**src/rtl/lut_minterm_engine_if.sv**
```systemverilog
// lut_minterm_engine_if: write, evaluate and sweep signals of the minterm engine
interface lut_minterm_engine_if #(parameter int N_IN = 7);
  logic            wr_en;
  logic [N_IN-1:0] wr_addr;
  logic            wr_data;
  logic            wr_ready;
  logic            in_valid;
  logic [N_IN-1:0] in_vec;
  logic            in_ready;
  logic            out_valid;
  logic            out;
  logic            start;
  logic            busy;
  logic            done;
  logic [N_IN:0]   minterm_count;
  modport master (
    output wr_en, wr_addr, wr_data, in_valid, in_vec, start,
    input  wr_ready, in_ready, out_valid, out, busy, done, minterm_count
  );
  modport slave (
    input  wr_en, wr_addr, wr_data, in_valid, in_vec, start,
    output wr_ready, in_ready, out_valid, out, busy, done, minterm_count
  );
endinterface

```
**src/rtl/lut_minterm_engine.sv**
```systemverilog
// lut_minterm_engine: 2^N_IN-entry truth table with registered lookup; LUT_MINTERM_SWEEP_EN adds the minterm-count sweep
module lut_minterm_engine #(
  parameter int N_IN = 7
) (
  input  logic               clk,
  input  logic               reset,
  lut_minterm_engine_if.slave bus
);
  localparam int DEPTH = 1 << N_IN;
  logic [DEPTH-1:0] table_q;
  logic             out_q;
  logic             out_valid_q;
  logic             busy;
  assign bus.wr_ready  = ~busy;
  assign bus.in_ready  = ~busy;
  assign bus.busy      = busy;
  assign bus.out       = out_q;
  assign bus.out_valid = out_valid_q;
  // Lookup reads the pre-edge table, so a same-address write lands after the read
  always_ff @(posedge clk) begin
    if (reset) begin
      table_q     <= '0;
      out_q       <= 1'b0;
      out_valid_q <= 1'b0;
    end else begin
      if (bus.wr_en && !busy) table_q[bus.wr_addr] <= bus.wr_data;
      out_valid_q <= bus.in_valid && !busy;
      if (bus.in_valid && !busy) out_q <= table_q[bus.in_vec];
    end
  end
`ifdef LUT_MINTERM_SWEEP_EN
  typedef enum logic [1:0] {S_IDLE, S_SWEEP, S_DONE} state_t;
  state_t          state_q, state_d;
  logic [N_IN-1:0] addr_q;
  logic [N_IN:0]   acc_q;
  logic [N_IN:0]   count_q;
  logic            done_q;
  assign busy              = state_q != S_IDLE;
  assign bus.done          = done_q;
  assign bus.minterm_count = count_q;
  always_ff @(posedge clk) begin
    if (reset) state_q <= S_IDLE;
    else state_q <= state_d;
  end
  always_comb begin
    state_d = state_q;
    state_d = state_q == S_IDLE  ? (bus.start ? S_SWEEP : S_IDLE) :
              state_q == S_SWEEP ? (&addr_q ? S_DONE : S_SWEEP) : S_IDLE;
  end
  always_ff @(posedge clk) begin
    if (reset) begin
      addr_q  <= '0;
      acc_q   <= '0;
      count_q <= '0;
      done_q  <= 1'b0;
    end else begin
      done_q <= state_q == S_DONE;
      if (state_q == S_IDLE) begin
        addr_q <= '0;
        acc_q  <= '0;
      end
      if (state_q == S_SWEEP) begin
        acc_q  <= acc_q + (N_IN+1)'(table_q[addr_q]);
        addr_q <= &addr_q ? addr_q : addr_q + N_IN'(1);
      end
      if (state_q == S_DONE) count_q <= acc_q;
    end
  end
`else
  logic unused_start;
  assign unused_start      = bus.start;
  assign busy              = 1'b0;
  assign bus.done          = 1'b0;
  assign bus.minterm_count = '0;
`endif
endmodule

```
**src/flat_wrapper.sv**
```systemverilog
// flat-port wrapper written by rule: the top's interface ports become plain ports
module lut_minterm_engine_flat 
#(
  parameter int N_IN = 7
)
  (clk, reset, bus_wr_en, bus_wr_addr, bus_wr_data, bus_in_valid, bus_in_vec, bus_start, bus_wr_ready, bus_in_ready, bus_out_valid, bus_out, bus_busy, bus_done, bus_minterm_count);
  lut_minterm_engine_if #(.N_IN(N_IN)) bus_i ();
  input  logic clk;
  input  logic reset;
  input wire logic [$bits(bus_i.wr_en)-1:0] bus_wr_en;
  input wire logic [$bits(bus_i.wr_addr)-1:0] bus_wr_addr;
  input wire logic [$bits(bus_i.wr_data)-1:0] bus_wr_data;
  input wire logic [$bits(bus_i.in_valid)-1:0] bus_in_valid;
  input wire logic [$bits(bus_i.in_vec)-1:0] bus_in_vec;
  input wire logic [$bits(bus_i.start)-1:0] bus_start;
  output wire logic [$bits(bus_i.wr_ready)-1:0] bus_wr_ready;
  output wire logic [$bits(bus_i.in_ready)-1:0] bus_in_ready;
  output wire logic [$bits(bus_i.out_valid)-1:0] bus_out_valid;
  output wire logic [$bits(bus_i.out)-1:0] bus_out;
  output wire logic [$bits(bus_i.busy)-1:0] bus_busy;
  output wire logic [$bits(bus_i.done)-1:0] bus_done;
  output wire logic [$bits(bus_i.minterm_count)-1:0] bus_minterm_count;
  assign bus_i.wr_en = bus_wr_en;
  assign bus_i.wr_addr = bus_wr_addr;
  assign bus_i.wr_data = bus_wr_data;
  assign bus_i.in_valid = bus_in_valid;
  assign bus_i.in_vec = bus_in_vec;
  assign bus_i.start = bus_start;
  assign bus_wr_ready = bus_i.wr_ready;
  assign bus_in_ready = bus_i.in_ready;
  assign bus_out_valid = bus_i.out_valid;
  assign bus_out = bus_i.out;
  assign bus_busy = bus_i.busy;
  assign bus_done = bus_i.done;
  assign bus_minterm_count = bus_i.minterm_count;
  lut_minterm_engine #(.N_IN(N_IN)) u_core (.clk(clk), .reset(reset), .bus(bus_i));
endmodule
```
**config.mk**
```make
export PLATFORM = ihp-sg13g2
export DESIGN_NAME = lut_minterm_engine_flat
export DESIGN_NICKNAME = d
export VERILOG_FILES = /design/src/rtl/lut_minterm_engine_if.sv /design/src/rtl/lut_minterm_engine.sv /design/src/flat_wrapper.sv
export SDC_FILE = /design/constraint.sdc
export NUM_CORES = 1
export LEC_CHECK = 0
export BUFFER_PORTS_ARGS = -buffer_cell sg13g2_buf_2
export CAP_MARGIN = 10
export CORE_MARGIN = 24
export CORE_UTILIZATION = 56
export DETAILED_ROUTE_END_ITERATION = 16
export PLACE_DENSITY = 0.85
export SETUP_SLACK_MARGIN = 0.5
export SYNTH_ARGS = -nofsm -noshare
export SYNTH_HDL_FRONTEND = slang
export SYNTH_SLANG_ARGS = --single-unit
```
**constraint.sdc**
```tcl
create_clock -name clk -period 1.3 [get_ports clk]
set_clock_uncertainty 0.15 [all_clocks]
set_input_delay 0.26 -clock clk [delete_from_list [all_inputs] [get_ports clk]]
set_output_delay 0.26 -clock clk [all_outputs]
set_load 0.02 [all_outputs]
```
# ---- Word-level counts from Yosys, hierarchy flattened
# Cells that the tools add are included.
dict set report totals {
  regBits 130
  in_bits 20
  output_inout_bits 14
  wordCells 12
}
dict set report op_classes {
  n_lt_le_gt_ge 3
  muxes 5
  reduce_logical 1
}
# op n
set ops {}
lappend ops {{bitwise mux 128 bit} 1}
lappend ops {{less-than comparator 7 x 8 -> 1 bit (second input constant)} 2}
lappend ops {{binary-select mux 1 bit (select 7 bit)} 1}
lappend ops {{demux 1 bit (select 7 bit)} 1}
lappend ops {{>= comparator 7 x 1 -> 1 bit (second input constant)} 1}
lappend ops {{two-way mux 1 bit} 2}
lappend ops {{logical AND 1 bit} 1}

# ---- Longest topological paths before layout
# Gate-level depths: netlist of the first run.
dict set report depth {
  ltp_word 5
  mapped_depth 8
  mapped_depth_nobuf 6
}

# ---- Worst setup path before layout of the first run
# No wires, ideal clock.
dict set report synth_timing {
  path_kind {in2reg}
  from {input bus_in_vec[0]}
  to {register u_core.out_q (netlist: u_core.bus.out)}
  setup_ns 0.121
  t_arrival_ns 1.037
  required_ns 1.029
  path_slack_ns -0.008
  cell_stages 7
  n_path_buf 2
  cell_sequence {buf_16 > buf_16 > mux4_1 > mux2_1 > a221oi_1 > a221oi_1 > nand2b_1}
}
dict set report synth_via {
  elab_chain_len 2
}
# item line_no
set synth_lines {}
lappend synth_lines {{from (decl)} flat_wrapper.sv:14} ;# input wire logic [$bits(bus_i.in_vec)-1:0] bus_in_vec;
lappend synth_lines {{binary-select mux 1 bit (select 7 bit)} lut_minterm_engine.sv:28} ;# if (bus.in_valid && !busy) out_q <= table_q[bus.in_vec];
lappend synth_lines {{two-way mux 1 bit (implied by the code)} lut_minterm_engine.sv:28}
lappend synth_lines {{to (signal assigned)} lut_minterm_engine.sv:28}
lappend synth_lines {{to (decl)} lut_minterm_engine.sv:11} ;# logic out_q;
# Every way passes these cells. The select of a mux whose other input is x is not followed.
# A chain may end at the register's enable or synchronous reset.

# ---- Final worst setup path of the first run
dict set report layout_timing {
  from {input bus_in_vec[2]}
  to {register u_core.out_q (netlist: u_core.bus.out)}
}
# The elaborated chain is that of the path after synthesis.

==> results by group, run 1 <==
Die
  • Core ar.: 23600 sq um
  • Initial Util: 0.578
  • DIE HEIGHT: 204 um
  • Die ar.: 41600 sq um
  • Site Rows: 40
  • Tap Cells: 0
  • Chip width: 204 um
  • I/O pins: 34

Setup path
  • CP Capture Type: flip-flop
  • Largest delay share family, worst path: simple AND/OR/NAND/NOR gates
  • R2r startpoint: u_core.table_q[28]$_SDFFE_PP0P_
  • Most common cell type on the critical path: a221oi_1
  • Slowest cell on crit path: mux2_1
  • Critical Path Source: bus_in_vec[2]
  • Setup CP Type: in -> reg
  • R2R depth: 6
  • Critical path data arrival time: 1.41 ns
  • CP Data Required Time: 1.41 ns
  • Worst path max stage delay: 0.21 ns
  • CP cell instances: buf_2 -> buf_1 -> mux2_1 -> nor3_1 -> nor4_2 -> a221oi_1 -> a221oi_1 -> nand2b_1
  • Startpoint types: primary input
  • CP bufs+invs: 2
  • Worst-path fanout max: 8
  • Number of cells on the critical path: 8

Power and ir drop
  • Pwr/cell area: 617 nW/um^2
  • Combinational cell fraction of total power: 0.077
  • Sw power: 2.12 mW
  • Flop pwr share: 0.469
  • Max IR drop VDD: 5.42 mV
  • Sw frac: 0.182
  • P_int: 9.49 mW
  • Leak pwr: 504 nW
  • Clock share of power: 0.455
  • Total power: 11.6 mW

Clocking
  • TritonCTS Buffers: 49
  • H-tree depth: 5
  • Clock tree buffer depth: 3
  • Clock Sinks: 130
  • Clock-pin slew on the worst setup and hold paths: 0.03 ns
  • Clock Latency Late Sink: 0.39 ns
  • Post-CTS Hold Buffers: 1
  • CTS tree: built
  • CTS root buffer: buf_8

Run
  • Max_cap viols: 0

Timing
  • Max-slew violation count: 0
  • Worst Tran Pin Value: 0.216 ns
  • Max-fanout violation count: 1
  • Period minus WS final: 1.30 ns
  • Final setup violation count: 0
  • Final setup margin: 0 ns
  • Period utilisation layout: 1.00
  • Fin. Hold Viols: 1
  • Hold slack final: -0.0476 ns
  • RSZ-0062 raised after global routing: true
  • Max_slew headroom: 0.914
  • Fmax: 0.769 GHz

Final layout
  • # nets final: 1141
  • Area of the multi-input gates: 6310 sq um
  • Post-layout util: 0.797
  • # diodes: 0
  • Fin area: 18800 sq um
  • Fillers: 734
  • Share of cells above drive strength 1: 0.248
  • Storage cell area: 6380 sq um
  • Area Growth Syn to Fin: 37.9%

Routing
  • Initial drt markers: 1287
  • Post-route DRC: 0
  • Via/cell ratio: 7.68
  • Routed WL: 44600 um
  • Pre-Repair DR Iteration Count: 5
  • Routed vias: 8605
  • Routed length on Metal3: 17000 um
  • Wire length on Metal2: 19000 um
  • DR WL/cell: 39.8 um
  • Antenna Nets Post-Route: 0
  • Metal4 Routed Length: 8210 um

Hold path
  • Worst Hold Class: in -> reg
  • Hold Crit Depth: 2
  • Hold_sp: bus_in_valid

Global routing
  • Overall routing resource usage: 0.123
  • Grt peak-use layer: Metal2
  • GR Overflow Total: 0
  • Global-route wire length before repair: 58100 um
  • Pin count of the biggest net entering global routing: 17
  • Number of global-route vias before repair: 7601
  • Metal3 Use GR: 0.172
  • Initial antenna violation count: 0
  • Metal4 Resource Use GR: 0.0198
  • GR Util Metal2: 0.321

Outcome
  • Failing checks: negative hold slack, max-fanout violations
  • Outcome: complete, but fails checks

Placement
  • DP Area: 15200 sq um
  • # port buffers: 20
  • Post-Place Worst Slack: -0.298 ns
  • Final Wtd Congestion: 0.516
  • DP HPWL: 24000 um

Synth
  • Synth top cells by count: 133 x o21ai_1, 130 x dfrbpq_1, 128 x a21oi_1, 128 x nand3_1, 51 x buf_1
  • Synth top area share: 0.467
  • Synth area leaders: dfrbpq_1 47%, o21ai_1 8.8%, a21oi_1 8.5%
  • Seq/Total Area, Yosys: 0.467
  • Flops & latches, synth: 130
  • Xor-xnor portion of the synthesized cell area: 0
  • Post-synthesis mux area share: 0.106
  • Largest family of logic cells by synthesized area: compound AO/OA/AOI/OAI gates
  • Unique cell type count in the Yosys netlist: 29
  • Simple-Gate Fraction of Synth Area: 0.168
  • Dominant synthesized flop cell: dfrbpq_1
  • YS warnings: 1
  • Compound-Gate Fraction of Synth Area: 0.177
  • Yosys top cell by area: dfrbpq_1
  • Most frequent cell after synthesis: o21ai_1
  • Post-Synthesis Cell Area: 13600 sq um
  • Syn avg cell area: 17.2 sq um
  • Synth Instances: 792
## routing by layer
metal	part of all wire	vias to the layer above
Metal5	0.010	-
Metal4	0.18	59
Metal3	0.38	1034
Metal2	0.43	4016
Metal1	-	3496
## per-stage QoR
| stage | setup TNS (ns) | instances |
|---|---|---|
| 2_1_floorplan | 0 | 932 |
| 3_3_place_gp | -0.924 | 997 |
| 3_5_place_dp | -3.02 | 999 |
| 4_1_cts | 0 | 1099 |
| 5_1_grt | -0.0617 | 1121 |
| 6_report | 0 | 1121 |
## worst paths after layout
check | to | slack (ns)
worst max-delay path | u_core.bus.out$_SDFFE_PP0P_ | 0
worst min register to register | u_core.table_q[6]$_SDFFE_PP0P_ | 0.16
worst min-delay path | u_core.bus.out_valid$_SDFF_PP0_ | -0.05
worst max register to register | u_core.bus.out$_SDFFE_PP0P_ | 0
## cells in the final DEF, fill, tap and decap left out, drive strengths merged
cell type / instances
tielo: 10
or2: 4
dlygate4sd3: 1
nor2b: 12
nor4: 8
a21oi: 128
mux4: 24
inv: 6
tiehi: 132
a21o: 1
nand3: 128
a221oi: 2
nand2b: 22
nand2: 20
nor3: 11
buf: 281
o21ai: 133
dfrbpq: 130
and2: 8
mux2: 29
nor2: 31
## repair_timing
action,in CTS,in global routing
gates resized for setup,102,68
pin swaps,139,112
endpoints found under the hold margin,2,1
setup buffers,48,22
endpoints found under the setup margin,131,131
## flip-flops by register name, indices dropped and copies added, names as in the netlist
| register | flops |
|---|---|
| u_core.bus.out_valid | 1 |
| u_core.bus.out | 1 |
| u_core.table_q | 128 |
## logic make-up after synthesis
group	Yosys count
mux	53
compound gates	264
simple gates	244
other cells	2
flops	130
buf+inv	99
## power by group through the flow
stage | logic (mW) | clock network, mW | registers, mW
detailed placement | 0.621 | 0 | 5.48
global placement | 0.609 | 0 | 5.48
floorplan | 0.506 | 0 | 5.48
finish | 0.889 | 5.28 | 5.44
global route | 0.921 | 5.48 | 5.44
CTS | 0.744 | 5.17 | 5.44
## final cells by class
type / count / share of cell area
clock buffers: 49 / 0.0800
flip-flops and latches: 130 / 0.340
clock inverters: 2 / 0.000579
repair buffers: 233 / 0.189
multi-input cells: 561 / 0.335
inverters: 4 / 0.00125
tie cells: 142 / 0.0548
No activity file was read; power rests on OpenSTA's default activity.
==> run 2: changes to the inputs <==
- REMOVE_ABC_BUFFERS: unset -> 1
==> run 2 against run 1 <==
Against the previous run:
- fmax rose by 3.6%
- sequential power barely moved
- largest power group unchanged
- the run ends with max-fanout violations unresolved
- die area did not move
==> results by group, run 2 (synthesis results as in run 1) <==
Outcome
  • Outcome: complete, but fails checks (unchanged)
  • Failing checks: max-fanout violations (was negative hold slack, max-fanout violations)

Timing
  • RSZ-0062 raised after global routing: true (unchanged)
  • Worst Tran Pin Value: 0.207 ns (was 0.216 ns)
  • Fmax: 0.797 GHz (was 0.769 GHz)
  • Max-slew violation count: 0 (unchanged)
  • Max-fanout violation count: 1 (unchanged)
  • Final setup violation count: 0 (unchanged)
  • Fin. Hold Viols: 0 (was 1)
  • Setup_tns: 0 ns (unchanged)
  • Period minus WS final: 1.26 ns (was 1.30 ns)
  • Max_slew headroom: 0.918 (was 0.914)
  • Period utilisation layout: 0.966 (was 1.00)

Die
  • Site Rows: 40 (unchanged)
  • I/O pins: 34 (unchanged)
  • Die ar.: 41600 sq um (unchanged)
  • Chip width: 204 um (unchanged)
  • DIE HEIGHT: 204 um (unchanged)
  • Core ar.: 23600 sq um (unchanged)
  • Tap Cells: 0 (unchanged)
  • Initial Util: 0.578 (unchanged)

Setup path
  • Setup CP Type: reg -> reg (was in -> reg)
  • R2r startpoint: u_core.table_q[79]$_SDFFE_PP0P_ (was u_core.table_q[28]$_SDFFE_PP0P_)
  • Worst-path fanout max: 2 (was 8)
  • Critical path data arrival time: 1.36 ns (was 1.41 ns)
  • R2R depth: 6 (unchanged)
  • Startpoint types: flip-flop (was primary input)
  • R2r setup slk: 0.04 ns (was 0 ns)
  • CP bufs+invs: 0 (was 2)
  • CP cell instances: mux4_1 -> mux2_1 -> nor3_2 -> nor4_2 -> o21ai_1 -> nand2b_1 (was buf_2 -> buf_1 -> mux2_1 -> nor3_1 -> nor4_2 -> a221oi_1 -> a221oi_1 -> nand2b_1)
  • CP Capture Type: flip-flop (unchanged)
  • CP Data Required Time: 1.40 ns (was 1.41 ns)
  • FF-to-FF End: u_core.bus.out$_SDFFE_PP0P_ (unchanged)
  • Largest delay share family, worst path: multiplexers (was simple AND/OR/NAND/NOR gates)
  • Slowest cell on crit path: dfrbpq_1 (was mux2_1)
  • Worst path max stage delay: 0.22 ns (was 0.21 ns)

Routing
  • DR WL/cell: 35.5 um (was 39.8 um)
  • Antenna Nets Post-Route: 0 (unchanged)
  • Routed vias: 8024 (was 8605)
  • Initial drt markers: 1050 (was 1287)
  • Routed WL: 39500 um (was 44600 um)
  • Pre-Repair DR Iteration Count: 5 (unchanged)
  • Post-route DRC: 0 (unchanged)
  • Via/cell ratio: 7.21 (was 7.68)

Global routing
  • Pin count of the biggest net entering global routing: 17 (unchanged)
  • Number of global-route vias before repair: 7297 (was 7601)
  • Initial antenna violation count: 0 (unchanged)
  • GR Overflow Total: 0 (unchanged)
  • Global-route wire length before repair: 54300 um (was 58100 um)
  • Overall routing resource usage: 0.116 (was 0.123)

Final layout
  • Commonest cells after routing, fill and taps aside: 133 x o21ai_1, 132 x tiehi, 128 x nand3_1, 126 x dfrbpq_1, 121 x a21oi_1 (was 133 x o21ai_1, 132 x tiehi, 128 x nand3_1, 121 x dfrbpq_1, 119 x a21oi_1)
  • # nets final: 1133 (was 1141)
  • Commonest non-fill, non-tap cell in the layout: o21ai_1 (unchanged)
  • Share of cells above drive strength 1: 0.247 (was 0.248)
  • Top reg by flops: u_core.table_q (unchanged)
  • Largest register FFs: 128 (unchanged)
  • Fillers: 840 (was 734)
  • # diodes: 0 (unchanged)
  • Area Growth Syn to Fin: 36.6% (was 37.9%)
  • Non-filler cells, final: 1113 (was 1121)

Clocking
  • H-tree depth: 5 (unchanged)
  • Clock tree buffer depth: 3 (unchanged)
  • Clock Sinks: 130 (unchanged)
  • CTS tree: built (unchanged)
  • CTS root buffer: buf_8 (unchanged)
  • Clock Latency Late Sink: 0.38 ns (was 0.39 ns)
  • TritonCTS Buffers: 49 (unchanged)
  • Clock-pin slew on the worst setup and hold paths: 0.03 ns (about the same)

Power and ir drop
  • Pwr/cell area: 621 nW/um^2 (was 617 nW/um^2)
  • Total power: 11.6 mW (about the same)
  • Max IR drop VDD: 13.5 mV (was 5.42 mV)
  • Leak pwr: 494 nW (was 504 nW)

Hold path
  • Worst Hold Class: in -> reg (unchanged)
  • Hold endpoint: u_core.table_q[72]$_SDFFE_PP0P_ (was u_core.bus.out_valid$_SDFF_PP0_)
  • Hold_sp: bus_wr_data (was bus_in_valid)
  • Hold Crit Depth: 3 (was 2)

Placement
  • Final Wtd Congestion: 0.507 (was 0.516)
  • # port buffers: 20 (unchanged)
  • Placed Cells incl. Taps: 995 (was 999)
  • DP HPWL: 23100 um (was 24000 um)

Run
  • Max_cap viols: 0 (unchanged)
run 2: what timing repair did:
action	CTS	global route
resized for setup	98	42
setup buffers	36	29
pin swaps	151	91
hold endpoints to repair	3	0
hold buffers	2	0
setup endpoints to repair	131	131
run 2: stage by stage:
stage	hold WS, ns	utilization	cell area (sq um)	setup WS [ns]
final	0.0527	0.790	18600	0.0448
after global routing	0.0272	0.790	18600	0.0133
after CTS	0.0160	0.767	18100	0.129
after detailed placement	0.145	0.651	15300	-0.264
after global placement	0.140	0.651	15300	-0.240
after floorplan	0.128	-	13600	0.0331
run 2: routing by layer:
layer	routed length, um	track usage	share of wire
Metal5	275	0.000835	0.0070
Metal4	5580	0.0169	0.14
Metal3	15700	0.170	0.40
Metal2	17900	0.292	0.45
run 2: worst max-delay path by stage:
stage / startpoint / slack [ns] / depth (start not counted) / end
2_1_floorplan: bus_wr_addr[2] / 0.03 / 4 / u_core.table_q[105]$_SDFFE_PP0P_
3_3_place_gp: bus_in_vec[0] / -0.24 / 8 / u_core.bus.out$_SDFFE_PP0P_
3_5_place_dp: bus_in_vec[0] / -0.26 / 10 / u_core.bus.out$_SDFFE_PP0P_
4_1_cts: u_core.table_q[61]$_SDFFE_PP0P_ / 0.13 / 5 / u_core.bus.out$_SDFFE_PP0P_
5_1_grt: u_core.table_q[79]$_SDFFE_PP0P_ / 0.01 / 6 / u_core.bus.out$_SDFFE_PP0P_
6_report: u_core.table_q[79]$_SDFFE_PP0P_ / 0.04 / 6 / u_core.bus.out$_SDFFE_PP0P_
run 2: worst reg2reg max path: cells and delay by family, from the launching register on:
family | cells | stage delay (ns)
mux | 2 | 0.38
simple gates | 3 | 0.24
flops | 1 | 0.22
compound gates | 1 | 0.12
run 2: report_power, final:
group | switching, mW | internal, mW
combinational | 0.467 | 0.421
clock | 1.60 | 3.65
sequential | 0.00491 | 5.44
total | 2.07 | 9.51
run 2: cell type report:
cell class	count	area [sq um]	share of cell area
Clock buffer	49	1500	0.0807
Sequential cell	130	6380	0.342
Clock inverter	2	10.9	0.000584
Inverter	4	23.6	0.00127
Tie cell	142	1030	0.0553
Multi-Input combinational cell	561	6290	0.337
Timing Repair Buffer	225	3410	0.183
==> run 3: changes to the inputs <==
- ABC_AREA: unset -> 1
- MAX_ROUTING_LAYER: unset -> Metal4
==> run 3 against run 2 <==
Against the previous run:
- the run ends with max-fanout violations, negative setup slack unresolved
- setup slack got worse by 0.41 ns
- cell count rose by 19%
- via count rose by 38%
- sequential power barely moved
- fmax fell by 25%
- power rose by 6.3%
- flip-flop and latch count did not move
- hold slack improved by 0.022 ns
==> results by group, run 3 <==
Die
  • Die ar.: 43200 sq um (was 41600 sq um)
  • Site Rows: 41 (was 40)
  • Chip width: 208 um (was 204 um)
  • I/O pins: 34 (unchanged)
  • Tap Cells: 0 (unchanged)
  • Initial Util: 0.579 (was 0.578)
  • Core ar.: 24700 sq um (was 23600 sq um)
  • DIE HEIGHT: 208 um (was 204 um)

Timing
  • Max_slew headroom: 0.857 (was 0.918)
  • Period minus WS final: 1.67 ns (was 1.26 ns)
  • Fin. Hold Viols: 0 (unchanged)
  • Final setup violation count: 1 (was 0)
  • Fmax: 0.599 GHz (was 0.797 GHz)
  • Hold slack final: 0.0751 ns (was 0.0527 ns)
  • RSZ-0062 raised after global routing: true (unchanged)
  • Period utilisation layout: 1.28 (was 0.966)
  • Final setup margin: -0.369 ns (was 0.0448 ns)
  • Worst Tran Pin Value: 0.359 ns (was 0.207 ns)
  • Max-fanout violation count: 1 (unchanged)
  • Max-slew violation count: 0 (unchanged)

Global routing
  • GR Overflow Total: 0 (unchanged)
  • Overall routing resource usage: 0.240 (was 0.116)
  • Global-route wire length before repair: 81400 um (was 54300 um)
  • Number of global-route vias before repair: 9767 (was 7297)
  • Pin count of the biggest net entering global routing: 17 (unchanged)
  • Initial antenna violation count: 0 (unchanged)

Placement
  • Final Wtd Congestion: 0.613 (was 0.507)
  • Placed Cells incl. Taps: 1237 (was 995)
  • DP HPWL: 26100 um (was 23100 um)
  • # port buffers: 20 (unchanged)

Power and ir drop
  • Leak pwr: 409 nW (was 494 nW)
  • Pwr/cell area: 529 nW/um^2 (was 621 nW/um^2)
  • Combinational cell fraction of total power: 0.106 (was 0.077)
  • Clock share of power: 0.451 (was 0.454)
  • Sw power: 2.72 mW (was 2.07 mW)
  • Sw frac: 0.221 (was 0.179)
  • P_int: 9.59 mW (was 9.51 mW)
  • Max IR drop VDD: 11.6 mV (was 13.5 mV)
  • Total power: 12.3 mW (was 11.6 mW)
  • Flop pwr share: 0.443 (was 0.470)

Hold path
  • Worst Hold Class: in -> reg (unchanged)
  • Hold_sp: bus_in_vec[6] (was bus_wr_data)

Routing
  • Initial drt markers: 1829 (was 1050)
  • Wire length on Metal2: 26800 um (was 17900 um)
  • Antenna Nets Post-Route: 0 (unchanged)
  • Routed WL: 70000 um (was 39500 um)
  • Pre-Repair DR Iteration Count: 5 (unchanged)
  • Post-route DRC: 0 (unchanged)
  • DR WL/cell: 52.9 um (was 35.5 um)
  • Via/cell ratio: 8.38 (was 7.21)
  • Routed vias: 11.1k (was 8024)
  • Metal4 Routed Length: 16700 um (was 5580 um)
  • Routed length on Metal3: 26500 um (was 15700 um)

Final layout
  • # diodes: 0 (unchanged)
  • Area Growth Syn to Fin: 62.9% (was 36.6%)
  • Non-filler cells, final: 1325 (was 1113)
  • Largest register FFs: 128 (unchanged)
  • Share of cells above drive strength 1: 0.513 (was 0.247)
  • Fillers: 348 (was 840)
  • # nets final: 1345 (was 1133)
  • Commonest cells after routing, fill and taps aside: 258 x nor3_2, 132 x tiehi, 117 x dfrbpq_1, 95 x a21oi_2, 91 x buf_8 (was 133 x o21ai_1, 132 x tiehi, 128 x nand3_1, 126 x dfrbpq_1, 121 x a21oi_1)
  • Top reg by flops: u_core.table_q (unchanged)
  • Commonest non-fill, non-tap cell in the layout: nor3_2 (was o21ai_1)
  • Area of the multi-input gates: 8630 sq um (was 6290 sq um)
  • Storage cell area: 6390 sq um (was 6380 sq um)

Setup path
  • Critical Path Source: u_core.table_q[50]$_SDFFE_PP0P_ (was u_core.table_q[79]$_SDFFE_PP0P_)
  • Worst-path fanout max: 2 (unchanged)
  • CP Capture Type: flip-flop (unchanged)
  • Critical path data arrival time: 1.78 ns (was 1.36 ns)
  • Startpoint types: flip-flop (unchanged)
  • Setup CP Type: reg -> reg (unchanged)
  • CP Data Required Time: 1.41 ns (was 1.40 ns)
  • R2r startpoint: u_core.table_q[50]$_SDFFE_PP0P_ (was u_core.table_q[79]$_SDFFE_PP0P_)

Synth
  • Flops & latches, synth: 130 (unchanged)
  • YS warnings: 1 (unchanged)
  • Synth Instances: 992 (was 792)
  • Post-Synthesis Cell Area: 14300 sq um (was 13600 sq um)
  • Seq/Total Area, Yosys: 0.445 (was 0.467)
  • Syn avg cell area: 14.4 sq um (was 17.2 sq um)
  • Dominant synthesized flop cell: dfrbpq_1 (unchanged)
  • Unique cell type count in the Yosys netlist: 25 (was 29)
  • Synth area leaders: dfrbpq_1 45%, nor3_1 17%, a21oi_1 8.8% (was dfrbpq_1 47%, o21ai_1 8.8%, a21oi_1 8.5%)
  • Yosys top cell by area: dfrbpq_1 (unchanged)
  • Synth top area share: 0.445 (was 0.467)
  • Synth top cells by count: 265 x nor3_1, 139 x a21oi_1, 130 x dfrbpq_1, 90 x nand2_1, 82 x nand3_1 (was 133 x o21ai_1, 130 x dfrbpq_1, 128 x a21oi_1, 128 x nand3_1, 51 x buf_1)
  • Most frequent cell after synthesis: nor3_1 (was o21ai_1)

Outcome
  • Failing checks: max-fanout violations, negative setup slack (was max-fanout violations)
  • Outcome: complete, but fails checks (unchanged)

Clocking
  • Clock-pin slew on the worst setup and hold paths: 0.03 ns (about the same)
  • TritonCTS Buffers: 49 (unchanged)
  • H-tree depth: 5 (unchanged)
  • Clock Latency Late Sink: 0.39 ns (was 0.38 ns)
  • CTS root buffer: buf_8 (unchanged)
  • Clock Sinks: 130 (unchanged)
  • CTS tree: built (unchanged)
  • Clock tree buffer depth: 3 (unchanged)

Run
  • Max_cap viols: 0 (unchanged)
## run 3: cell types whose count changed after synthesis, sizes merged, moves of 8 or more
cell,before,now
mux4,24,0
nand2b,22,42
nand2,20,96
buf,95,107
and2,8,0
nor4,8,0
nor3,11,265
nand3b,0,10
inv,4,67
mux2,29,0
nand3,128,82
a21oi,128,148
o21ai,133,5
## run 3: path summary, 6_finish.rpt
| path | endpoint | slack [ns] | depth (start not counted) |
|---|---|---|---|
| min | u_core.bus.out$_SDFFE_PP0P_ | 0.08 | 5 |
| max | u_core.bus.out$_SDFFE_PP0P_ | -0.37 | 11 |
| max reg2reg | u_core.bus.out$_SDFFE_PP0P_ | -0.37 | 11 |
| min reg2reg | u_core.table_q[125]$_SDFFE_PP0P_ | 0.15 | 2 |
## run 3: stage by stage
stage,utilization,setup slack [ns],setup TNS (ns),instance area [sq um]
2_1_floorplan,-,-0.324,-40.92,14000
3_3_place_gp,0.662,-0.377,-0.978,16300
3_5_place_dp,0.662,-0.418,-2.23,16400
4_1_cts,0.889,0.111,0,21900
5_1_grt,0.943,-0.382,-0.382,23300
6_report,0.943,-0.369,-0.369,23300
## run 3: logic make-up (layout without fill, tap and decap cells)
family          Yosys count  after routing  share of synthesized area
simple gates            533            533                      0.330
buf+inv                 174            367                      0.124
compound gates          153            153                      0.100
flops                   130            130                      0.445
other cells               2            142                    0.00101
## run 3: power groups by stage
stage	clock [mW]	combinational, mW	sequential, mW
detailed placement	0	0.706	5.49
floorplan	0	0.265	5.49
CTS	5.15	0.989	5.45
global placement	0	0.693	5.49
global route	5.66	1.31	5.45
finish	5.55	1.30	5.46
## run 3: area by class of cell
type | instances | share of cell area
clock buffers | 49 | 0.0646
clock inverters | 2 | 0.000467
inverters | 67 | 0.0273
multi-input cells | 686 | 0.370
flip-flops and latches | 130 | 0.274
tie cells | 142 | 0.0442
repair buffers | 249 | 0.219
## run 3: worst max-delay path: stages, from the launching register on
cell      delay, ns
dfrbpq_1       0.23
nor2_1         0.10
nand3b_1       0.14
nand2_1        0.08
nand2_1        0.10
nand3_1        0.10
nand3_1        0.21
nand3_1        0.12
nand3_1        0.15
nand2_2        0.08
nor2b_2        0.04
nor2b_2        0.05
## run 3: per-layer routing
layer   share of wire  track usage  vias up
Metal1              -            -     3996
Metal2           0.38        0.426     5226
Metal3           0.38        0.220     1876
Metal4           0.24       0.0808        0
Metal5              0            -        -
## run 3: what timing repair did
action | CTS | global route
pin swaps | 139 | 67
hold buffers | 2 | 0
resized for setup | 483 | 173
setup buffers | 24 | 11
setup endpoints to repair | 131 | 131
endpoints found under the hold margin | 2 | 0
